This design was run with modified .lib files in place of the original ASAP7 PDK's. Gate delays, capacitances and power were changed (see the excerpt below), so these are not the results of the original ASAP7. The PDK's .lef, .gds and wire RC files are unchanged.

File: src/rtl/cell_test_pkg.sv
`default_nettype none
// ============================================================================
// Module      : cell_test_pkg
// Description : Shared types, constants and Gray helper for the cell sequencer
// Revision    : 1.0
// ============================================================================
package cell_test_pkg;

  typedef enum logic [1:0] {
    ST_IDLE   = 2'd0,
    ST_HOLD   = 2'd1,
    ST_SAMPLE = 2'd2,
    ST_FIN    = 2'd3
  } state_e;

  localparam int unsigned N_IN_DEF     = 5;
  localparam int unsigned NVEC         = 2**N_IN_DEF;
  localparam logic [31:0] AOI221_TRUTH = 32'h0000_0777;

  function automatic logic [31:0] gray(input logic [31:0] v);
    return v ^ (v >> 1);
  endfunction

endpackage
`default_nettype wire

File: src/rtl/cell_stim_sequencer_if.sv
`default_nettype none
// ============================================================================
// Module      : cell_stim_sequencer_if
// Description : Run-control, cell pin and result bundle of the cell sequencer
// Revision    : 1.0
// ============================================================================
interface cell_stim_sequencer_if #(
  parameter int unsigned N_IN = 5
);
  logic            start;
  logic            abort;
  logic            resp;
  logic [N_IN-1:0] stim;
  logic            busy;
  logic            done;
  logic            pass;
  logic [N_IN:0]   err_cnt;
  logic [N_IN:0]   tog_cnt;
  logic            fail_vld;
  logic [N_IN-1:0] fail_vec;

  modport master (
    input  start, abort, resp,
    output stim, busy, done, pass, err_cnt, tog_cnt, fail_vld, fail_vec
  );

  modport slave (
    output start, abort, resp,
    input  stim, busy, done, pass, err_cnt, tog_cnt, fail_vld, fail_vec
  );
endinterface
`default_nettype wire

File: src/rtl/cell_sample_check.sv
`default_nettype none
// ============================================================================
// Module      : cell_sample_check
// Description : Per-sample compare, toggle count, mismatch count, first-fail latch
// Revision    : 1.0
// ============================================================================
module cell_sample_check
  import cell_test_pkg::*;
#(
  parameter int unsigned           N_IN  = 5,
  parameter logic [2**N_IN-1:0]    TRUTH = AOI221_TRUTH
) (
  input  wire logic            clk,
  input  wire logic            rst_n,
  input  wire logic            clr_i,
  input  wire logic            smp_en_i,
  input  wire logic            first_i,
  input  wire logic            resp_i,
  input  wire logic [N_IN-1:0] stim_i,
  output logic [N_IN:0]        err_cnt_o,
  output logic [N_IN:0]        tog_cnt_o,
  output logic                 fail_vld_o,
  output logic [N_IN-1:0]      fail_vec_o
);

  logic [N_IN:0]   err_q, err_d, tog_q, tog_d;
  logic            fvld_q, fvld_d, prev_q, prev_d;
  logic [N_IN-1:0] fvec_q, fvec_d;
  logic            w_mis;

  assign w_mis = resp_i ^ TRUTH[stim_i];

  always_comb begin
    err_d  = err_q;
    tog_d  = tog_q;
    fvld_d = fvld_q;
    fvec_d = fvec_q;
    prev_d = prev_q;
    if (clr_i) begin
      err_d  = '0;
      tog_d  = '0;
      fvld_d = 1'b0;
      fvec_d = '0;
    end else if (smp_en_i) begin
      if (w_mis) begin
        err_d = err_q + (N_IN+1)'(1);
        if (!fvld_q) begin
          fvld_d = 1'b1;
          fvec_d = stim_i;
        end
      end
      // The first sample of a run has no predecessor to toggle against
      if (!first_i && (resp_i != prev_q)) tog_d = tog_q + (N_IN+1)'(1);
      prev_d = resp_i;
    end
  end

  always_ff @(posedge clk or negedge rst_n) begin
    if (!rst_n) begin
      err_q  <= '0;
      tog_q  <= '0;
      fvld_q <= 1'b0;
      fvec_q <= '0;
      prev_q <= 1'b0;
    end else begin
      err_q  <= err_d;
      tog_q  <= tog_d;
      fvld_q <= fvld_d;
      fvec_q <= fvec_d;
      prev_q <= prev_d;
    end
  end

  assign err_cnt_o  = err_q;
  assign tog_cnt_o  = tog_q;
  assign fail_vld_o = fvld_q;
  assign fail_vec_o = fvec_q;

endmodule
`default_nettype wire

File: src/rtl/cell_stim_sequencer.sv
`default_nettype none
// ============================================================================
// Module      : cell_stim_sequencer
// Description : Gray-order stimulus walk with settle/sample FSM for one cell
// Revision    : 1.0
// ============================================================================
module cell_stim_sequencer
  import cell_test_pkg::*;
#(
  parameter int unsigned        N_IN   = 5,
  parameter int unsigned        SETTLE = 4,
  parameter logic [2**N_IN-1:0] TRUTH  = AOI221_TRUTH
) (
  input  wire logic              clk,
  input  wire logic              rst_n,
  cell_stim_sequencer_if.master  seq_if
);

  localparam int unsigned     WW        = (SETTLE > 1) ? $clog2(SETTLE) : 1;
  localparam logic [WW-1:0]   WAIT_INIT = WW'(SETTLE - 1);
  localparam logic [N_IN-1:0] IDX_LAST  = '1;

  state_e          state_q, state_d;
  logic [N_IN-1:0] idx_q, idx_d, stim_q, stim_d, w_idx_nxt;
  logic [WW-1:0]   wait_q, wait_d;
  logic            pass_q, pass_d;
  logic            w_busy, w_done, w_run_start, w_smp_en;
  logic [N_IN:0]   w_err_cnt, w_tog_cnt;
  logic            w_fail_vld;
  logic [N_IN-1:0] w_fail_vec;

  always_ff @(posedge clk or negedge rst_n) begin
    if (!rst_n) state_q <= ST_IDLE;
    else        state_q <= state_d;
  end

  always_comb begin
    state_d = state_q;
    if (seq_if.abort) begin
      state_d = ST_IDLE;
    end else begin
      case (state_q)
        ST_IDLE:   if (seq_if.start) state_d = ST_HOLD;
        ST_HOLD:   if (wait_q == '0) state_d = ST_SAMPLE;
        ST_SAMPLE: state_d = (idx_q == IDX_LAST) ? ST_FIN : ST_HOLD;
        ST_FIN:    state_d = ST_IDLE;
        default:   state_d = ST_IDLE;
      endcase
    end
  end

  always_comb begin
    w_busy      = (state_q != ST_IDLE);
    w_done      = (state_q == ST_FIN) && !seq_if.abort;
    w_run_start = (state_q == ST_IDLE) && seq_if.start && !seq_if.abort;
    w_smp_en    = (state_q == ST_SAMPLE) && !seq_if.abort;
  end

  assign w_idx_nxt = idx_q + N_IN'(1);

  always_comb begin
    idx_d  = idx_q;
    wait_d = wait_q;
    stim_d = stim_q;
    pass_d = pass_q;
    if (seq_if.abort) begin
      stim_d = '0;
    end else begin
      case (state_q)
        ST_IDLE: begin
          if (seq_if.start) begin
            idx_d  = '0;
            stim_d = '0;
            wait_d = WAIT_INIT;
          end
        end
        ST_HOLD: begin
          if (wait_q != '0) wait_d = wait_q - WW'(1);
        end
        ST_SAMPLE: begin
          if (idx_q != IDX_LAST) begin
            idx_d  = w_idx_nxt;
            stim_d = N_IN'(gray(32'(w_idx_nxt)));
            wait_d = WAIT_INIT;
          end
        end
        ST_FIN: begin
          pass_d = (w_err_cnt == '0);
          stim_d = '0;
        end
        default: ;
      endcase
    end
  end

  always_ff @(posedge clk or negedge rst_n) begin
    if (!rst_n) begin
      idx_q  <= '0;
      wait_q <= '0;
      stim_q <= '0;
      pass_q <= 1'b0;
    end else begin
      idx_q  <= idx_d;
      wait_q <= wait_d;
      stim_q <= stim_d;
      pass_q <= pass_d;
    end
  end

  cell_sample_check #(
    .N_IN  (N_IN),
    .TRUTH (TRUTH)
  ) u_check (
    .clk        (clk),
    .rst_n      (rst_n),
    .clr_i      (w_run_start),
    .smp_en_i   (w_smp_en),
    .first_i    (idx_q == '0),
    .resp_i     (seq_if.resp),
    .stim_i     (stim_q),
    .err_cnt_o  (w_err_cnt),
    .tog_cnt_o  (w_tog_cnt),
    .fail_vld_o (w_fail_vld),
    .fail_vec_o (w_fail_vec)
  );

  assign seq_if.stim     = stim_q;
  assign seq_if.busy     = w_busy;
  assign seq_if.done     = w_done;
  assign seq_if.pass     = pass_q;
  assign seq_if.err_cnt  = w_err_cnt;
  assign seq_if.tog_cnt  = w_tog_cnt;
  assign seq_if.fail_vld = w_fail_vld;
  assign seq_if.fail_vec = w_fail_vec;

endmodule
`default_nettype wire

File: src/flat_wrapper.sv
// flat-port wrapper written by rule: the top's interface ports become plain ports
module cell_stim_sequencer_flat import cell_test_pkg::*;
#(
  parameter int unsigned        N_IN   = 5,
  parameter int unsigned        SETTLE = 4,
  parameter logic [2**N_IN-1:0] TRUTH  = AOI221_TRUTH
)
  (clk, rst_n, seq_if_start, seq_if_abort, seq_if_resp, seq_if_stim, seq_if_busy, seq_if_done, seq_if_pass, seq_if_err_cnt, seq_if_tog_cnt, seq_if_fail_vld, seq_if_fail_vec);
  cell_stim_sequencer_if #(.N_IN(N_IN)) seq_if_i ();
  input  wire logic clk;
  input  wire logic rst_n;
  input wire logic [$bits(seq_if_i.start)-1:0] seq_if_start;
  input wire logic [$bits(seq_if_i.abort)-1:0] seq_if_abort;
  input wire logic [$bits(seq_if_i.resp)-1:0] seq_if_resp;
  output wire logic [$bits(seq_if_i.stim)-1:0] seq_if_stim;
  output wire logic [$bits(seq_if_i.busy)-1:0] seq_if_busy;
  output wire logic [$bits(seq_if_i.done)-1:0] seq_if_done;
  output wire logic [$bits(seq_if_i.pass)-1:0] seq_if_pass;
  output wire logic [$bits(seq_if_i.err_cnt)-1:0] seq_if_err_cnt;
  output wire logic [$bits(seq_if_i.tog_cnt)-1:0] seq_if_tog_cnt;
  output wire logic [$bits(seq_if_i.fail_vld)-1:0] seq_if_fail_vld;
  output wire logic [$bits(seq_if_i.fail_vec)-1:0] seq_if_fail_vec;
  assign seq_if_i.start = seq_if_start;
  assign seq_if_i.abort = seq_if_abort;
  assign seq_if_i.resp = seq_if_resp;
  assign seq_if_stim = seq_if_i.stim;
  assign seq_if_busy = seq_if_i.busy;
  assign seq_if_done = seq_if_i.done;
  assign seq_if_pass = seq_if_i.pass;
  assign seq_if_err_cnt = seq_if_i.err_cnt;
  assign seq_if_tog_cnt = seq_if_i.tog_cnt;
  assign seq_if_fail_vld = seq_if_i.fail_vld;
  assign seq_if_fail_vec = seq_if_i.fail_vec;
  cell_stim_sequencer #(.N_IN(N_IN), .SETTLE(SETTLE), .TRUTH(TRUTH)) u_core (.clk(clk), .rst_n(rst_n), .seq_if(seq_if_i));
endmodule
File: config.mk
export PLATFORM = asap7
export DESIGN_NAME = cell_stim_sequencer_flat
export DESIGN_NICKNAME = d
export VERILOG_FILES = /design/src/rtl/cell_test_pkg.sv /design/src/rtl/cell_stim_sequencer_if.sv /design/src/rtl/cell_sample_check.sv /design/src/rtl/cell_stim_sequencer.sv /design/src/flat_wrapper.sv
export SDC_FILE = /design/constraint.sdc
export NUM_CORES = 1
export LEC_CHECK = 0
export BUFFER_PORTS_ARGS = -buffer_cell BUFx2_ASAP7_75t_R
export CAP_MARGIN = 5
export CORE_MARGIN = 1
export CORE_UTILIZATION = 35
export CORNER = TC
export CTS_BUF_LIST = BUFx16f_ASAP7_75t_R
export DETAILED_ROUTE_END_ITERATION = 10
export SYNTH_ARGS = -nofsm -noshare
export SYNTH_HDL_FRONTEND = slang
export SYNTH_SLANG_ARGS = --single-unit
export TC_NLDM_LIB_FILES = /design/modified/asap7sc7p5t_AO_RVT_TT_nldm_211120.lib /design/modified/asap7sc7p5t_INVBUF_RVT_TT_nldm_220122.lib /design/modified/asap7sc7p5t_OA_RVT_TT_nldm_211120.lib /design/modified/asap7sc7p5t_SIMPLE_RVT_TT_nldm_211120.lib /design/modified/asap7sc7p5t_SEQ_RVT_TT_nldm_220123.lib
File: constraint.sdc
# times in ps, capacitances in fF
create_clock -name clk -period 830 [get_ports clk]
set_clock_uncertainty 5 [all_clocks]
set_input_delay 166 -clock clk [delete_from_list [all_inputs] [get_ports clk]]
set_output_delay 166 -clock clk [all_outputs]
set_load 3 [all_outputs]
File: asap7_excerpts/config.mk
# From asap7/config.mk (excerpt)
# A value set with ?= is a default, which the design's own settings replace.
export DONT_USE_CELLS          = *x1p*_ASAP7* *xp*_ASAP7*
export DONT_USE_CELLS          += SDF* ICG*
export PLACE_DENSITY ?= 0.60
export MIN_ROUTING_LAYER       ?= M2
export MIN_CLK_ROUTING_LAYER   ?= M4
export MAX_ROUTING_LAYER       ?= M7
File: asap7_excerpts/tech.lef
# From asap7/lef/asap7_tech_1x_201209.lef (excerpt)
LAYER M1
  TYPE ROUTING ;
  DIRECTION VERTICAL ;
  PITCH 0.036 ;
  WIDTH 0.018 ;
END M1
LAYER M2
  TYPE ROUTING ;
  DIRECTION HORIZONTAL ;
  WIDTH 0.018 ;
  PITCH 0.045 0.036 ;
END M2
LAYER M3
  TYPE ROUTING ;
  DIRECTION VERTICAL ;
  PITCH 0.036 ;
  WIDTH 0.018 ;
END M3
LAYER M4
  TYPE ROUTING ;
  DIRECTION HORIZONTAL ;
  PITCH 0.048 ;
  WIDTH 0.024 ;
END M4
LAYER M5
  TYPE ROUTING ;
  DIRECTION VERTICAL ;
  PITCH 0.048 ;
  WIDTH 0.024 ;
END M5
LAYER M6
  TYPE ROUTING ;
  DIRECTION HORIZONTAL ;
  PITCH 0.064 ;
  WIDTH 0.032 ;
END M6
LAYER M7
  TYPE ROUTING ;
  DIRECTION VERTICAL ;
  PITCH 0.064 ;
  WIDTH 0.032 ;
  TYPE ROUTING ;
  DIRECTION VERTICAL ;
END M7
# From asap7/lef/asap7sc7p5t_28_R_1x_220121a.lef (excerpt)
SITE asap7sc7p5t
  CLASS CORE ;
  SIZE 0.054 BY 0.270 ;
END asap7sc7p5t
File: asap7_excerpts/setRC.tcl
# From asap7/setRC.tcl (excerpt)
# kohm/um and fF/um, for estimates until the routed wires are extracted.
set_layer_rc -layer M2 -resistance 4.62311E-02 -capacitance 1.84542E-01
set_layer_rc -layer M3 -resistance 3.63251E-02 -capacitance 1.53955E-01
set_layer_rc -layer M4 -resistance 2.03083E-02 -capacitance 1.89434E-01
set_layer_rc -layer M5 -resistance 1.93005E-02 -capacitance 1.71593E-01
set_layer_rc -layer M6 -resistance 1.18619E-02 -capacitance 1.76146E-01
set_layer_rc -layer M7 -resistance 1.25311E-02 -capacitance 1.47030E-01
set_wire_rc -signal -resistance 3.23151E-02 -capacitance 1.73323E-01
set_wire_rc -clock -resistance 5.13971E-02 -capacitance 1.44549E-01
File: asap7_excerpts/modified/cells.lib
/* modified .lib: these are not the original PDK's values */
/* An excerpt, not the whole library; the values are the modified ones that the flow read. It holds,
   for a selection of cell families, the type with the most instances after synthesis (run 1). It
   also covers part of the worst setup path after synthesis (run 1). Delay tables are given for some
   arcs of that path, cut to the rows and columns near its slews and loads. Further tables are
   examples, with their first few index points only. Units and nominal conditions, the same in each
   file, are given once. Everything else is left out. */
/* /design/modified/asap7sc7p5t_AO_RVT_TT_nldm_211120.lib (modified) */
library (asap7sc7p5t_AO_RVT_TT_nldm_211120) {
  delay_model : table_lookup;
  capacitive_load_unit (1,ff);
  leakage_power_unit : "1pW";
  time_unit : "1ps";
  voltage_unit : "1V";
  nom_voltage : 0.7;
  lu_table_template (delay_template_7x7_x1) {
    variable_1 : input_net_transition;
    variable_2 : total_output_net_capacitance;
  }
  cell (AO21x1_ASAP7_75t_R) {
    area : 0.08748;
    leakage_power () {
      value : 228.106;
    }
    pin (Y) {
      direction : output;
      function : "(A1 * A2) + (B)";
      timing () {
        related_pin : "A1";
        timing_sense : positive_unate;
        timing_type : combinational;
        cell_rise (delay_template_7x7_x1) {
          index_1 ("5, 10");
          index_2 ("0.72, 1.44");
          values ( \
            "20.5308, 24.5604", \
            "21.895, 25.9227" \
          );
        }
      }
    }
    pin (A1) {
      direction : input;
      capacitance : 0.528224;
      rise_capacitance : 0.528224;
      fall_capacitance : 0.520105;
    }
    pin (A2) {
      direction : input;
      capacitance : 0.541519;
      rise_capacitance : 0.541519;
      fall_capacitance : 0.541129;
    }
    pin (B) {
      direction : input;
      capacitance : 0.5422;
      rise_capacitance : 0.536284;
      fall_capacitance : 0.5422;
    }
  }
}
/* /design/modified/asap7sc7p5t_INVBUF_RVT_TT_nldm_220122.lib (modified) */
library (asap7sc7p5t_INVBUF_RVT_TT_nldm_211120) {
  lu_table_template (delay_template_7x7_x1) {
    variable_1 : input_net_transition;
    variable_2 : total_output_net_capacitance;
  }
  power_lut_template (power_template_7x7_x1) {
    variable_1 : input_transition_time;
    variable_2 : total_output_net_capacitance;
  }
  cell (BUFx2_ASAP7_75t_R) {
    area : 0.0729;
    leakage_power () {
      value : 276.945;
    }
    pin (Y) {
      direction : output;
      function : "A";
    }
    pin (A) {
      direction : input;
      capacitance : 0.486194;
      rise_capacitance : 0.486194;
      fall_capacitance : 0.486149;
    }
  }
  cell (BUFx4f_ASAP7_75t_R) {
    area : 0.11664;
    pin (Y) {
      direction : output;
      function : "A";
      timing () {
        related_pin : "A";
        timing_sense : positive_unate;
        timing_type : combinational;
        cell_fall (delay_template_7x7_x1) {
          index_1 ("5, 10, 20");
          index_2 ("2.88, 5.76, 11.52");
          values ( \
            "28.9712, 33.9694, 42.5469", \
            "31.9575, 36.7935, 45.4075", \
            "37.8526, 42.8023, 51.395" \
          );
        }
      }
    }
    pin (A) {
      direction : input;
      capacitance : 0.913813;
      rise_capacitance : 0.913813;
      fall_capacitance : 0.913412;
    }
  }
  cell (INVx1_ASAP7_75t_R) {
    area : 0.04374;
    leakage_power () {
      value : 71.1107;
    }
    pin (Y) {
      direction : output;
      function : "!A";
      timing () {
        related_pin : "A";
        timing_sense : negative_unate;
        timing_type : combinational;
        cell_rise (delay_template_7x7_x1) {
          index_1 ("10, 20");
          index_2 ("1.44, 2.88, 5.76");
          values ( \
            "14.7522, 21.9874, 36.4973", \
            "19.3911, 26.879, 41.221" \
          );
        }
      }
      internal_power () {
        related_pin : "A";
        rise_power (power_template_7x7_x1) {
          index_1 ("5, 10, 20");
          index_2 ("0.72, 1.44");
          values ( \
            "0.117929, 0.121014", \
            "0.11275, 0.115661", \
            "0.110934, 0.112774" \
          );
        }
      }
    }
    pin (A) {
      direction : input;
      capacitance : 0.570334;
      rise_capacitance : 0.570334;
      fall_capacitance : 0.570075;
    }
  }
}
/* /design/modified/asap7sc7p5t_OA_RVT_TT_nldm_211120.lib (modified) */
library (asap7sc7p5t_OA_RVT_TT_nldm_211120) {
  lu_table_template (delay_template_7x7_x1) {
    variable_1 : input_net_transition;
    variable_2 : total_output_net_capacitance;
  }
  cell (OA21x2_ASAP7_75t_R) {
    area : 0.10206;
    leakage_power () {
      value : 188.491;
    }
    pin (Y) {
      direction : output;
      function : "(A1 * B) + (A2 * B)";
      timing () {
        related_pin : "A1";
        timing_sense : positive_unate;
        timing_type : combinational;
        cell_rise (delay_template_7x7_x1) {
          index_1 ("5, 10");
          index_2 ("1.44, 2.88, 5.76");
          values ( \
            "31.973, 37.5633, 47.2661", \
            "34.2784, 39.8649, 49.5556" \
          );
        }
      }
    }
    pin (A1) {
      direction : input;
      capacitance : 0.515856;
      rise_capacitance : 0.508845;
      fall_capacitance : 0.515856;
    }
    pin (A2) {
      direction : input;
      capacitance : 0.543949;
      rise_capacitance : 0.543049;
      fall_capacitance : 0.543949;
    }
    pin (B) {
      direction : input;
      capacitance : 0.532568;
      rise_capacitance : 0.532568;
      fall_capacitance : 0.525553;
    }
  }
}
/* /design/modified/asap7sc7p5t_SIMPLE_RVT_TT_nldm_211120.lib (modified) */
library (asap7sc7p5t_SIMPLE_RVT_TT_nldm_211120) {
  lu_table_template (delay_template_7x7_x1) {
    variable_1 : input_net_transition;
    variable_2 : total_output_net_capacitance;
  }
  power_lut_template (power_template_7x7_x1) {
    variable_1 : input_transition_time;
    variable_2 : total_output_net_capacitance;
  }
  cell (AND2x2_ASAP7_75t_R) {
    area : 0.08748;
    leakage_power () {
      value : 287.589;
    }
    pin (Y) {
      direction : output;
      function : "(A * B)";
      timing () {
        related_pin : "A";
        timing_sense : positive_unate;
        timing_type : combinational;
        cell_rise (delay_template_7x7_x1) {
          index_1 ("5, 10");
          index_2 ("1.44, 2.88, 5.76");
          values ( \
            "19.033, 22.5426, 28.6403", \
            "20.2194, 23.7184, 29.8396" \
          );
        }
      }
      internal_power () {
        related_pin : "B";
        rise_power (power_template_7x7_x1) {
          index_1 ("5, 10");
          index_2 ("1.44, 2.88, 5.76");
          values ( \
            "0.157587, 0.164722, 0.172027", \
            "0.154544, 0.1616, 0.169072" \
          );
        }
      }
    }
    pin (A) {
      direction : input;
      capacitance : 0.347995;
      rise_capacitance : 0.347995;
      fall_capacitance : 0.338474;
    }
    pin (B) {
      direction : input;
      capacitance : 0.378952;
      rise_capacitance : 0.378738;
      fall_capacitance : 0.378952;
    }
  }
  cell (NAND2x1_ASAP7_75t_R) {
    area : 0.08748;
    leakage_power () {
      value : 186.12;
    }
    pin (Y) {
      direction : output;
      function : "(!A) + (!B)";
      timing () {
        related_pin : "A";
        timing_sense : negative_unate;
        timing_type : combinational;
        cell_rise (delay_template_7x7_x1) {
          index_1 ("5, 10");
          index_2 ("0.72, 1.44");
          values ( \
            "14.7355, 18.9446", \
            "17.1713, 21.5187" \
          );
        }
      }
    }
    pin (A) {
      direction : input;
      capacitance : 1.01989;
      rise_capacitance : 1.01989;
      fall_capacitance : 0.98259;
    }
    pin (B) {
      direction : input;
      capacitance : 1.02004;
      rise_capacitance : 1.01851;
      fall_capacitance : 1.02004;
    }
  }
  cell (NOR2x1_ASAP7_75t_R) {
    area : 0.08748;
    leakage_power () {
      value : 132.121;
    }
    pin (Y) {
      direction : output;
      function : "(!A * !B)";
      timing () {
        related_pin : "A";
        timing_sense : negative_unate;
        timing_type : combinational;
        cell_rise (delay_template_7x7_x1) {
          index_1 ("5, 10");
          index_2 ("0.72, 1.44");
          values ( \
            "15.1937, 19.7867", \
            "17.6552, 22.2845" \
          );
        }
      }
    }
    pin (A) {
      direction : input;
      capacitance : 1.08147;
      rise_capacitance : 1.04084;
      fall_capacitance : 1.08147;
    }
    pin (B) {
      direction : input;
      capacitance : 1.09855;
      rise_capacitance : 1.09855;
      fall_capacitance : 1.09589;
    }
  }
  cell (OR3x1_ASAP7_75t_R) {
    area : 0.08748;
    pin (Y) {
      direction : output;
      function : "(A) + (B) + (C)";
      timing () {
        related_pin : "C";
        timing_sense : positive_unate;
        timing_type : combinational;
        cell_fall (delay_template_7x7_x1) {
          index_1 ("10, 20, 40");
          index_2 ("0.72, 1.44, 2.88");
          values ( \
            "35.761, 40.1851, 47.5038", \
            "38.3299, 42.7478, 50.0363", \
            "42.866, 47.3274, 54.6664" \
          );
        }
      }
    }
    pin (A) {
      direction : input;
      capacitance : 0.520528;
      rise_capacitance : 0.520528;
      fall_capacitance : 0.518683;
    }
    pin (B) {
      direction : input;
      capacitance : 0.486695;
      rise_capacitance : 0.476734;
      fall_capacitance : 0.486695;
    }
    pin (C) {
      direction : input;
      capacitance : 0.486946;
      rise_capacitance : 0.476056;
      fall_capacitance : 0.486946;
    }
  }
  cell (OR4x1_ASAP7_75t_R) {
    area : 0.10206;
    leakage_power () {
      value : 111.034;
    }
    pin (Y) {
      direction : output;
      function : "(A) + (B) + (C) + (D)";
    }
    pin (A) {
      direction : input;
      capacitance : 0.524634;
      rise_capacitance : 0.524634;
      fall_capacitance : 0.521398;
    }
    pin (B) {
      direction : input;
      capacitance : 0.485632;
      rise_capacitance : 0.476145;
      fall_capacitance : 0.485632;
    }
    pin (C) {
      direction : input;
      capacitance : 0.482044;
      rise_capacitance : 0.472586;
      fall_capacitance : 0.482044;
    }
    pin (D) {
      direction : input;
      capacitance : 0.499164;
      rise_capacitance : 0.488217;
      fall_capacitance : 0.499164;
    }
  }
  cell (TIEHIx1_ASAP7_75t_R) {
    area : 0.04374;
    leakage_power () {
      value : 0.94698;
    }
    pin (H) {
      direction : output;
      function : "1";
    }
  }
  cell (XNOR2x2_ASAP7_75t_R) {
    area : 0.16038;
    leakage_power () {
      value : 222.345;
    }
    pin (Y) {
      direction : output;
      function : "(A * B) + (!A * !B)";
      timing () {
        related_pin : "A";
        timing_sense : positive_unate;
        timing_type : combinational;
        when : "B";
        cell_rise (delay_template_7x7_x1) {
          index_1 ("5, 10");
          index_2 ("1.44, 2.88");
          values ( \
            "30.1645, 35.2553", \
            "31.755, 36.845" \
          );
        }
      }
    }
    pin (A) {
      direction : input;
      capacitance : 0.81703;
      rise_capacitance : 0.81345;
      fall_capacitance : 0.81703;
    }
    pin (B) {
      direction : input;
      capacitance : 0.789892;
      rise_capacitance : 0.789892;
      fall_capacitance : 0.702047;
    }
  }
}
/* /design/modified/asap7sc7p5t_SEQ_RVT_TT_nldm_220123.lib (modified) */
library (asap7sc7p5t_SEQ_RVT_TT_nldm_220123) {
  lu_table_template (delay_template_7x7) {
    variable_1 : input_net_transition;
    variable_2 : total_output_net_capacitance;
  }
  power_lut_template (passive_power_template_7x1) {
    variable_1 : input_transition_time;
  }
  cell (DFFASRHQNx1_ASAP7_75t_R) {
    area : 0.37908;
    leakage_power () {
      value : 487.658;
    }
    pin (QN) {
      direction : output;
      function : "IQN";
      timing () {
        related_pin : "CLK";
        timing_sense : non_unate;
        timing_type : rising_edge;
        cell_rise (delay_template_7x7) {
          index_1 ("5, 10");
          index_2 ("0.72, 1.44");
          values ( \
            "70.7747, 77.9322", \
            "73.1548, 80.3099" \
          );
        }
      }
    }
    pin (CLK) {
      direction : input;
      capacitance : 0.486044;
      rise_capacitance : 0.486044;
      fall_capacitance : 0.484151;
      internal_power () {
        when : "(!D * !RESETN * !SETN * !QN)";
        rise_power (passive_power_template_7x1) {
          index_1 ("5, 10");
          values ( \
            "0.416542, 0.412008" \
          );
        }
      }
    }
    pin (D) {
      direction : input;
      capacitance : 0.589763;
      rise_capacitance : 0.589763;
      fall_capacitance : 0.586693;
    }
    pin (RESETN) {
      direction : input;
      capacitance : 0.776779;
      rise_capacitance : 0.776779;
      fall_capacitance : 0.77419;
    }
    pin (SETN) {
      direction : input;
      capacitance : 1.13342;
      rise_capacitance : 1.1311;
      fall_capacitance : 1.13342;
    }
    ff (IQN,IQNN) {
      clear : "!SETN";
      clocked_on : "CLK";
      next_state : "!D";
      preset : "!RESETN";
    }
  }
}
The following results are with the modified .lib, not the original.
# Word-level counts from Yosys, hierarchy flattened
# Memories as Yosys holds them, arrays and structs flattened.
# Cells that the tools add are included.
[word_totals]
out_inout_bits = 26
inputBits = 5
ff_bits = 34
mem_count = 1
word_cells = 90
rom_bits = 32
[mem_list]
columns = ["memory", "words", "word_bits", "rd", "rd_ports_with_merged_regs", "wr", "line", "rtl"]
rows = [
  ["(no name shown)", 32, 1, 1, 0, 0, "cell_sample_check.sv:31", "assign w_mis = resp_i ^ TRUTH[stim_i];"],
]
[op_classes]
bitwise_logic = 4
mux = 29
n_lt_le_gt_ge = 1
n_eq_ne = 13
reduce_logical = 28
addsub = 4
[ops]
columns = ["operator", "count"]
rows = [
  ["5-bit two-way mux", 8],
  ["6-bit two-way mux", 6],
  ["5-bit one-hot mux with 3 select lines", 1],
  ["2-bit two-way mux", 7],
  ["6-bit by 1-bit adder with 6-bit output, second input constant", 2],
  ["2-bit nonzero test", 6],
  ["5-bit one-hot mux with 2 select lines", 1],
  ["2-bit AND reduction", 5],
  ["2-bit one-hot mux with 4 select lines", 1],
  ["6-bit zero test", 1],
  ["5-bit by 6-bit less-than comparator with 1-bit output, second input constant", 1],
  ["2-bit != test, second input constant", 3],
  ["3-bit != test, second input constant", 2],
  ["2-bit one-hot mux with 3 select lines", 1],
  ["3-bit AND reduction", 2],
  ["5-bit by 1-bit adder with 5-bit output, second input constant", 1],
  ["5-bit == test, second input constant", 1],
  ["1-bit logical AND", 5],
  ["5-bit zero test", 1],
  ["5-bit != test, second input constant", 1],
  ["5-bit AND reduction", 1],
  ["5-bit by 4-bit XOR with 5-bit output", 1],
  ["2-bit == test, second input constant", 2],
  ["2-bit zero test", 2],
  ["12 further kinds", 17],
]

# Longest topological paths before layout
# Gate-level depths: netlist (run 1).
[logic_depth]
depth_word = 6
depth_mapped = 7
mapped_depth_nobuf = 4

# Hierarchy
# From an unflattened synthesis (run 1), not the netlist that was laid out.
[hier_totals]
cells_unflattened = 211
area_unflattened_um2 = 29.437
[modules_own_cells]
columns = ["mod", "area_per_inst_um2", "cells_per_inst", "seq_area_each_um2", "instances"]
rows = [
  ["cell_sample_check", 16.169, 116, 7.203, 1],
  ["cell_stim_sequencer", 13.268, 95, 5.686, 1],
]

# Worst setup path before layout (run 1)
# No wires, ideal clock.
[synth_path]
path_kind = "input -> output"
from = "in seq_if_abort"
to = "out seq_if_done"
t_required_ps = 659.0
arrival_time_ps = 266.6
path_stages = 3
path_slack_ps = 392.4
path_cell_list = "BUFx4f -> OR3x1 -> INVx1"
[synth_between]
elab_chain_len = 2
[synth_lines]
columns = ["element", "line", "rtl"]
rows = [
  ["from (decl)", "flat_wrapper.sv:13", "input wire logic [$bits(seq_if_i.abort)-1:0] seq_if_abort;"],
  ["1-bit zero test", "cell_stim_sequencer.sv:54", "w_done = (state_q == ST_FIN) && !seq_if.abort;"],
  ["1-bit logical AND", "cell_stim_sequencer.sv:54", ""],
  ["to (decl)", "flat_wrapper.sv:17", "output wire logic [$bits(seq_if_i.done)-1:0] seq_if_done;"],
]
# Every way passes these cells.

# Worst setup path in the final report (run 1)
[layout_path]
from = "reg u_core.state_q[0]"
to = "out seq_if_busy"
[layout_between]
elab_chain_len = 1
[layout_lines]
columns = ["element", "line", "rtl"]
rows = [
  ["from (decl)", "cell_stim_sequencer.sv:23", "state_e state_q, state_d;"],
  ["from (signal assigned)", "cell_stim_sequencer.sv:34", "else state_q <= state_d;"],
  ["2-bit nonzero test", "cell_stim_sequencer.sv:53", "w_busy = (state_q != ST_IDLE);"],
  ["to (decl)", "flat_wrapper.sv:16", "output wire logic [$bits(seq_if_i.busy)-1:0] seq_if_busy;"],
]
# Every way passes these cells.

# The excerpt's cells in the synthesized netlist (run 1)
[synth_cells_by_type]
columns = ["cell_type", "count", "area_um2"]
rows = [
  ["INVx1", 36, 1.575],
  ["DFFASRHQNx1", 34, 12.889],
  ["AND2x2", 13, 1.137],
  ["BUFx2", 13, 0.948],
  ["AO21x1", 12, 1.050],
  ["OR4x1", 10, 1.021],
  ["OR3x1", 10, 0.875],
  ["XNOR2x2", 6, 0.962],
  ["OA21x2", 6, 0.612],
  ["NOR2x1", 5, 0.437],
  ["NAND2x1", 4, 0.350],
  ["BUFx4f", 1, 0.117],
  ["TIEHIx1", 1, 0.044],
  ["other types (21)", 70, 8.777],
  ["all cells", 221, 30.793],
]

# Worst setup path after synthesis (run 1), arc by arc
# No wires, ideal clock.
[synth_launch]
path_kind = "input -> output"
input_arrival_ps = 166.0
[synth_path_arcs]
columns = ["cell_type", "arc", "edge_in_out", "in_slew_ps", "fanout", "output_load_fF", "arc_delay_ps"]
rows = [
  ["BUFx4f", "A -> Y", "fall -> fall", 0.0, 9, 5.37, 30.4],
  ["OR3x1", "C -> Y", "fall -> fall", 22.5, 2, 1.11, 41.3],
  ["INVx1", "A -> Y", "fall -> rise", 18.8, 2, 3.40, 28.8],
]
[synth_capture]
arrival_time_ps = 266.6
t_required_ps = 659.0
path_slack_ps = 392.4

The following results are with the modified .lib, not the original.
==> impl_metrics.tcl, run 1 <==
set metrics [dict create \
    outcome "finished clean" \
    first_iter_violations 70 \
    fin_tns_setup_ps 0 \
    fin_ws_ps 308 \
    drt-wirelength-per-cell_um 1.70 \
    drcViolationCount 0 \
    cts_tree "done" \
    die_area_sq_um 129 \
    final_common_cell "INVx1" \
    ir_drop_v 0.00129 \
    pre_cts_ws_ps 341 \
    ios 31 \
    ys_warn_count 1 \
    vias 2182 \
    leakagePower_nw 46.4 \
    yosysSeqAreaShare_pct 41.9 \
    power_density_mw_per_mm2 3620 \
    clock_path_buffers 2 \
    slowest_stage "DFFASRHQNx1" \
    postCtsResizedCells 0 \
    final_cell_mix "INVx1 (37), DFFASRHQNx1 (34), TIEHIx1 (34)" \
    crit_arrival_ps 351 \
    vias_per_cell 6.38 \
    slew_headroom_pct 18.6 \
    finalSetupViolations 0 \
    rsz0062_at_grt "false" \
    cts_setup_buffers 0 \
    hold_slack_ps 80.3 \
    reg2reg_slack_ps 396 \
    grtUsageTotal_pct 5.80 \
    final_area_sq_um 36.6 \
    dr.pass1.iters 4 \
    grt_pass1_wl_um 947 \
    numCtsBuffers 5 \
    num_antenna_cells 0 \
    core-area_sq_um 85.8 \
    yosys_register_bits 34 \
    timing.final.crit_share_pct 62.9 \
    slew_violations 0 \
    clock.fmax_ghz 1.92 \
    htreeDepth 2 \
    fin_nets 278 \
    start_util_pct 35.9 \
    dieHeight_um 11.4 \
    hold_violations 0 \
    required_ps 659 \
    drive_above_1_share_pct 27.4 \
    clkTransAtPathRegs_ps 16 \
    drv_cap 0 \
    slowest_delay_ps 145 \
    min_path_type "reg -> reg" \
    cp-end-kind "primary output" \
    numPortBuffers 30 \
    wirelength_um 581 \
    ctsHoldBuffers 0 \
    place.gp.congestion 0.517 \
    clk_latency_ps 67 \
    cp_max_fo 18 \
    grt_pass1_vias 1990 \
    place_area_sq_um 34.8 \
    avgSynthCellArea_sq_um 0.139 \
    hpwl_um 430 \
    netlist_area_sq_um 30.8 \
    startpoint_type "flip-flop" \
    path_cells "NAND2x1, BUFx2" \
    critPathKind "reg -> out" \
    drtAntennaViolNets 0 \
    fp.dieW_um 11.4 \
    worst_pin_slew_ps 261 \
    ys_types 34 \
    cts-root-buf "BUFx16f" \
    syn_inst 221 \
    grt-ovfl-total 0 \
    grt_max_degree 35 \
    power_mw 0.132 \
    min_period_ps 522 \
    area_growth_pct 18.8 \
    clock_sinks 34 \
    rows 34 \
]
[cell families after synthesis]
group	count (synthesis)	synth area share [%]
buffers and inverters	55	10.5
other	1	0.142
AND/OR/NAND/NOR	73	22.6
flip-flops	34	41.9
AO/OA/AOI/OAI	50	20.7
XOR/XNOR	8	4.17
[worst max-delay path: cells and delay by family (launching register included)]
kind                   cells  cell delay, ps
DFF                        1             145
and+or+nand+nor            1              73
buffers and inverters      1              64
[where the power goes]
group,total [mW],internal (mW),switching (mW)
logic,0.0169,0.00820,0.00870
clock network,0.0626,0.0417,0.0209
registers,0.0530,0.0501,0.00290
[worst paths after layout]
path / startpoint / to / depth (start not counted)
worst max-delay path: u_core.state_q[0] / seq_if_busy / 2
worst min-delay path: u_core.u_check.tog_cnt_o[4] / u_core.u_check.tog_cnt_o[4] / 1
worst max register to register: u_core.state_q[0] / u_core.u_check.err_cnt_o[4] / 4
worst min register to register: u_core.u_check.tog_cnt_o[4] / u_core.u_check.tog_cnt_o[4] / 1
max in group asynchronous: rst_n / u_core.u_check.tog_cnt_o[3] / 1
min in group asynchronous: rst_n / u_core.u_check.err_cnt_o[2] / 1
[final cells by class]
type | count | area (sq um)
fillers | 450 | 49.2
multi-input cells | 131 | 14.6
flip-flops and latches | 34 | 12.9
repair buffers | 30 | 2.19
well taps | 68 | 1.98
inverters | 37 | 1.63
clock buffers | 5 | 1.60
tie cells | 34 | 1.49
clock inverters | 3 | 0.175
[per-stage QoR]
step | instances | util [%]
2_1_floorplan | 254 | -
3_3_place_gp | 334 | 40.6
3_5_place_dp | 334 | 40.6
4_1_cts | 342 | 42.7
5_1_grt | 342 | 42.7
6_report | 342 | 42.7
[registers in the layout, indices dropped and copies added (netlist names)]
name,count
u_core.wait_q,2
u_core.u_check.tog_cnt_o,6
u_core.u_check.err_cnt_o,6
u_core.u_check.prev_q,1
u_core.state_q,2
u_core.idx_q,5
u_core.u_check.fail_vec_o,5
u_core.u_check.fail_vld_o,1
u_core.seq_if.pass,1
u_core.seq_if.stim,5
[cell usage after synthesis]
library cell / count / area share [%]
OA21x2: 6 / 2.0
AND3x1: 12 / 3.4
DFFASRHQNx1: 34 / 42
AOI21x1: 4 / 1.5
OR5x1: 5 / 1.9
NOR3x1: 1 / 0.52
OA31x2: 2 / 1.4
INVx2: 1 / 0.19
AND2x2: 13 / 3.7
BUFx2: 13 / 3.1
BUFx3: 1 / 0.28
AND4x1: 10 / 3.3
OR4x1: 10 / 3.3
XOR2x2: 2 / 1.0
AO211x2: 1 / 0.76
BUFx6f: 3 / 1.4
AOI211x1: 2 / 1.1
NOR2x1: 5 / 1.4
AO21x1: 12 / 3.4
AND3x2: 1 / 0.33
INVx1: 36 / 5.1
OA221x2: 1 / 0.76
TIEHIx1: 1 / 0.14
AO32x1: 6 / 2.3
NAND2x1: 4 / 1.1
BUFx4f: 1 / 0.38
AND5x1: 2 / 0.76
OA211x2: 3 / 1.1
AO31x2: 2 / 1.5
XNOR2x2: 6 / 3.1
OAI21x1: 4 / 1.5
OR3x1: 10 / 2.8
AO221x1: 3 / 1.4
OAI22x1: 4 / 1.9
[per-layer routing]
metal | vias up | routed length [um] | part of all wire [%] | track usage, %
M2 | 1212 | 249 | 43 | 14.1
M6 | 0 | 0 | 0 | 0
M4 | 19 | 46 | 7.9 | 2.17
M3 | 106 | 270 | 46 | 10.7
M1 | 845 | - | - | -
M7 | - | 0 | 0 | 0
M5 | 0 | 14 | 2.4 | 1.56
(Power assumes the default switching activity.)
==> run 2, diff against run 1 <==
--- a/config.mk
+++ b/config.mk
@@ -5,6 +5,7 @@
 export SDC_FILE = /design/constraint.sdc
 export NUM_CORES = 1
 export LEC_CHECK = 0
+export ABC_AREA = 1
 export BUFFER_PORTS_ARGS = -buffer_cell BUFx2_ASAP7_75t_R
 export CAP_MARGIN = 5
 export CORE_MARGIN = 1
==> constraint.sdc (replaced) <==
# times in ps, capacitances in fF
create_clock -name clk -period 420 [get_ports clk]
set_clock_uncertainty 5 [all_clocks]
set_input_delay 84 -clock clk [delete_from_list [all_inputs] [get_ports clk]]
set_output_delay 84 -clock clk [all_outputs]
set_load 3 [all_outputs]
The following results are with the modified .lib, not the original.
==> impl_metrics.tcl, run 2 <==
set metrics [dict create \
    outcome "finished clean" \
    fin_ws_ps 28.6 \
    switching_share_pct 32.1 \
    core-area_sq_um 86.3 \
    vias 2073 \
    yosys_register_bits 34 \
    netlist_area_sq_um 31.1 \
    die_area_sq_um 131 \
    clkPwrFrac_pct 29.3 \
    ys_types 29 \
    drcViolationCount 0 \
    power_frac_seq_pct 37.9 \
    vias_per_cell 5.60 \
    final_util_pct 43.6 \
    place.gp.congestion 0.535 \
    cp_max_fo 6 \
    numPortBuffers 30 \
    reg2reg_slack_ps 65 \
    worst_pin_slew_ps 251 \
    synth_top_cell_by_area "DFFASRHQNx1" \
    worstRegToRegCells 7 \
    r2r_start "u_core.idx_q[0]" \
    ios 31 \
    fp.dieW_um 11.4 \
    rsz0062_at_grt "false" \
    hold_violations 0 \
    routed-wl-m3_um 259 \
    p_switching_mw 0.134 \
    grt_pass1_wl_um 896 \
    cts_tree "done" \
    reg2reg_to "u_core.seq_if.stim[0]" \
    synth_commonest_cells "INVx1 (36), DFFASRHQNx1 (34), AOI21x1 (29), AND3x1 (28)" \
    dr.pass1.iters 3 \
    fin_tns_setup_ps 0 \
    ir_drop_v 0.00344 \
    hpwl_um 424 \
    placed_cells 363 \
    final_cell_mix "INVx1 (36), DFFASRHQNx1 (34), TIEHIx1 (34)" \
    crit_arrival_ps 302 \
    drt-wirelength-per-cell_um 1.42 \
    rows 34 \
    grtUsageTotal_pct 5.16 \
    synth_top_area_share_pct 41.4 \
    worstHoldPathCells 2 \
    drv_cap 0 \
    slew_headroom_pct 21.6 \
    wl_m2_um 212 \
    worstHoldEndpoint "u_core.seq_if.stim[4]" \
    clk_latency_ps 67 \
    ys_warn_count 1 \
    cp-end-kind "primary output" \
    clkTransAtPathRegs_ps 16 \
    synth_area_leaders "DFFASRHQNx1 (41%), AOI21x1 (11%), AND3x1 (7.9%)" \
    avgSynthCellArea_sq_um 0.131 \
    cts-root-buf "BUFx16f" \
    synth_most_common_cell "INVx1" \
    power_density_mw_per_mm2 11100 \
    grt_pass1_vias 1967 \
    synthFlopType "DFFASRHQNx1" \
    min_path_type "in -> reg" \
    min-delay-start "seq_if_abort" \
    slew_violations 0 \
    finalSetupViolations 0 \
    drtAntennaViolNets 0 \
    fin_nets 307 \
    num_antenna_cells 0 \
    grt_max_degree 35 \
    startpoint_type "flip-flop" \
    synthArstFlopShare_pct 100 \
    clock_sinks 34 \
    first_iter_violations 90 \
    yosysSeqAreaShare_pct 41.4 \
    wirelength_um 525 \
    p_comb_share_pct 32.9 \
    p_int_mw 0.284 \
    critPathKind "reg -> out" \
    cts_setup_buffers 0 \
    required_ps 331 \
    hold_slack_ps 45.6 \
    pre_cts_ws_ps 62.0 \
    numCtsBuffers 5 \
    area_growth_pct 20.7 \
    min_period_ps 391 \
    htreeDepth 2 \
    clock_path_buffers 2 \
    ctsHoldBuffers 0 \
    start_util_pct 36.1 \
    clock.fmax_ghz 2.55 \
    fin_cells 370 \
    grt-ovfl-total 0 \
    leakagePower_nw 52.7 \
    final_common_cell "INVx1" \
    wl_m4_um 37 \
    drive_above_1_share_pct 28.5 \
    postCtsResizedCells 0 \
    dieHeight_um 11.4 \
    syn_inst 238 \
    timing.final.crit_share_pct 93.2 \
]
-- run 2: cell types whose count changed after synthesis, moves of 10 or more --
cell | previous run | this run
AND3x1 | 12 | 28
AOI21x1 | 4 | 29
BUFx2 | 13 | 1
INVx2 | 1 | 16
OR4x1 | 10 | 0
-- run 2: logic make-up (layout without fill, tap and decap cells) --
logic type,Yosys count,in the layout,share of synthesized area (%)
AOI/OAI and AO/OA,57,57,20.0
xor gates and xnor gates,4,4,2.06
buffers and inverters,63,94,12.4
DFF,34,34,41.4
other,1,34,0.141
and+or+nand+nor,79,79,24.0
-- run 2: metal layers --
metal	vias to the layer above	part of all wire (%)	global-route usage, %
M3	93	49	10.1
M5	0	2.9	1.55
M7	-	0	0
M6	0	0	0
M1	850	-	-
M4	23	7.0	1.86
M2	1107	40	11.8
-- run 2: how the worst max path moves through the flow --
stage                      start                           end  cells past startpoint
2_1_floorplan  u_core.state_q[1]  u_core.u_check.fail_vec_o[4]                      8
3_3_place_gp        seq_if_abort  u_core.u_check.fail_vec_o[1]                      8
3_5_place_dp        seq_if_abort  u_core.u_check.fail_vec_o[3]                      8
4_1_cts        u_core.state_q[0]                   seq_if_done                      3
5_1_grt        u_core.state_q[0]                   seq_if_done                      3
6_report       u_core.state_q[0]                   seq_if_done                      3
-- run 2: metrics by stage --
step	power [mW]	instance area, sq um
floorplan	0.278	32.6
global placement	0.299	35.8
detailed placement	0.300	35.8
CTS	0.422	37.6
global route	0.434	37.6
finish	0.419	37.6
-- run 2: worst max-delay path: stages, from the launching register on --
cell         delay, ps
DFFASRHQNx1        104
INVx1               43
AND3x1              40
BUFx2               47
-- run 2: area by class of cell --
class	count	area, sq um
Tie cell	34	1.49
Timing Repair Buffer	30	2.19
Multi-Input combinational cell	140	14.3
Sequential cell	34	12.9
Clock buffer	5	1.60
Tap cell	68	1.98
Fill cell	455	48.7
Clock inverter	2	0.146
Inverter	57	2.93
-- run 2: power by group through the flow --
stage | clock network [mW] | registers, mW | logic, mW
floorplan | 0 | 0.159 | 0.119
global placement | 0 | 0.161 | 0.138
CTS | 0.124 | 0.159 | 0.139
detailed placement | 0 | 0.161 | 0.138
finish | 0.122 | 0.158 | 0.138
global route | 0.128 | 0.160 | 0.146
==> run 3, diff against run 2 <==
--- a/config.mk
+++ b/config.mk
@@ -11,7 +11,7 @@
 export CORE_MARGIN = 1
 export CORE_UTILIZATION = 35
 export CORNER = TC
-export CTS_BUF_LIST = BUFx16f_ASAP7_75t_R
+export CTS_BUF_LIST = BUFx8_ASAP7_75t_R
 export DETAILED_ROUTE_END_ITERATION = 10
 export SYNTH_ARGS = -nofsm -noshare
 export SYNTH_HDL_FRONTEND = slang
The following results are with the modified .lib, not the original.
==> impl_metrics.tcl, run 3 (synthesis gave the netlist of run 2 again) <==
set metrics [dict create \
    finalSetupViolations 0 \
    drv_cap 0 \
    fin_nets 307 \
    numPortBuffers 30 \
    clock.fmax_ghz 2.47 \
    fin_ws_ps 14.7 \
    postCtsResizedCells 0 \
    cp_max_fo 6 \
    r2r_start "u_core.idx_q[0]" \
    fin_tns_setup_ps 0 \
    cp-end-kind "primary output" \
    fp.dieW_um 11.4 \
    core-area_sq_um 86.3 \
    power_density_mw_per_mm2 10100 \
    reg2reg_slack_ps 65 \
    fin_cells 370 \
    cts_tree "done" \
    wl_m4_um 35 \
    crit_arrival_ps 316 \
    area_growth_pct 18.4 \
    hpwl_um 424 \
    clkPwrFrac_pct 20.4 \
    num_antenna_cells 0 \
    pre_cts_ws_ps 62.0 \
    ctsHoldBuffers 0 \
    routed-wl-m3_um 258 \
    clk_latency_ps 80 \
    vias_per_cell 5.58 \
    grt_max_degree 35 \
    min_period_ps 405 \
    clock_sinks 34 \
    dr.pass1.iters 3 \
    slew_violations 0 \
    timing.final.crit_share_pct 96.5 \
    critPathKind "reg -> out" \
    final_cell_mix "INVx1 (36), DFFASRHQNx1 (34), TIEHIx1 (34)" \
    worstHoldEndpoint "u_core.seq_if.stim[4]" \
    hold_violations 0 \
    drt-wirelength-per-cell_um 1.42 \
    power_frac_seq_pct 42.5 \
    p_comb_share_pct 37.1 \
    vias 2064 \
    ios 31 \
    reg2reg_to "u_core.seq_if.stim[0]" \
    worstHoldPathCells 2 \
    placed_cells 363 \
    switching_share_pct 34.6 \
    start_util_pct 36.1 \
    final_area_sq_um 36.8 \
    leakagePower_nw 49.9 \
    p_int_mw 0.243 \
    grt_pass1_vias 1964 \
    required_ps 331 \
    place.gp.congestion 0.535 \
    clock_path_buffers 2 \
    ir_drop_v 0.00268 \
    htreeDepth 2 \
    grt-ovfl-total 0 \
    wirelength_um 524 \
    min_path_type "in -> reg" \
    dieHeight_um 11.4 \
    final_util_pct 42.7 \
    min-delay-start "seq_if_abort" \
    rsz0062_at_grt "false" \
    clkTransAtPathRegs_ps 23 \
    numCtsBuffers 5 \
    drtAntennaViolNets 0 \
    p_switching_mw 0.128 \
    drcViolationCount 0 \
    startpoint_type "flip-flop" \
    cts-root-buf "BUFx8" \
    outcome "finished clean" \
    worst_pin_slew_ps 250 \
    wl_m2_um 215 \
    place_area_sq_um 35.8 \
    first_iter_violations 79 \
    final_common_cell "INVx1" \
    rows 34 \
    grtUsageTotal_pct 5.14 \
    drive_above_1_share_pct 28.5 \
    cts_setup_buffers 0 \
    slew_headroom_pct 21.9 \
    worstRegToRegCells 7 \
    grt_pass1_wl_um 896 \
    die_area_sq_um 131 \
]
## run 3: cell count changes in the layout (fill, tap and decap cells not counted)
cell | previous run | this run
BUFx16f | 5 | 0
BUFx8 | 0 | 5
## run 3: power groups by stage
stage                     registers [mW]  clock network [mW]  logic (mW)
after global placement             0.161                   0       0.138
final                              0.158              0.0756       0.138
after CTS                          0.158              0.0774       0.139
after detailed placement           0.161                   0       0.138
after floorplan                    0.159                   0       0.119
after global routing               0.159              0.0805       0.146
## run 3: how the worst max path moves through the flow
stage | from | cells after the start | to | slack (ps)
6_report | u_core.state_q[0] | 3 | seq_if_done | 15
5_1_grt | u_core.state_q[0] | 3 | seq_if_done | 4
4_1_cts | u_core.state_q[0] | 3 | seq_if_done | 11
3_5_place_dp | seq_if_abort | 8 | u_core.u_check.fail_vec_o[3] | 62
3_3_place_gp | seq_if_abort | 8 | u_core.u_check.fail_vec_o[1] | 62
2_1_floorplan | u_core.state_q[1] | 8 | u_core.u_check.fail_vec_o[4] | 85
## run 3: metal layers
| layer | GRT usage, % | vias to the layer above | share of wire (%) |
|---|---|---|---|
| M7 | 0 | - | 0 |
| M2 | 11.9 | 1110 | 41 |
| M6 | 0 | 0 | 0 |
| M4 | 1.77 | 21 | 6.7 |
| M1 | - | 850 | - |
| M3 | 10.1 | 83 | 49 |
| M5 | 1.46 | 0 | 2.9 |
## run 3: worst max-delay path, stage by stage (launching register included)
cell	delay, ps
DFFASRHQNx1	107
INVx1	42
AND3x1	40
BUFx2	46
## run 3: layout make-up
cell class	count	area [sq um]
clock buffer	5	0.875
clock inverter	2	0.146
fill	462	49.4
inverter	57	2.93
multi-input combinational	140	14.3
sequential	34	12.9
tap	68	1.98
tie	34	1.49
timing repair buffer	30	2.19
## run 3: per-stage QoR
stage                     hold slack [ps]  total power, mW
after floorplan                      49.8            0.278
after global placement               74.3            0.299
after detailed placement             74.6            0.300
after CTS                            27.8            0.374
after global routing                 31.0            0.385
final                                29.5            0.371
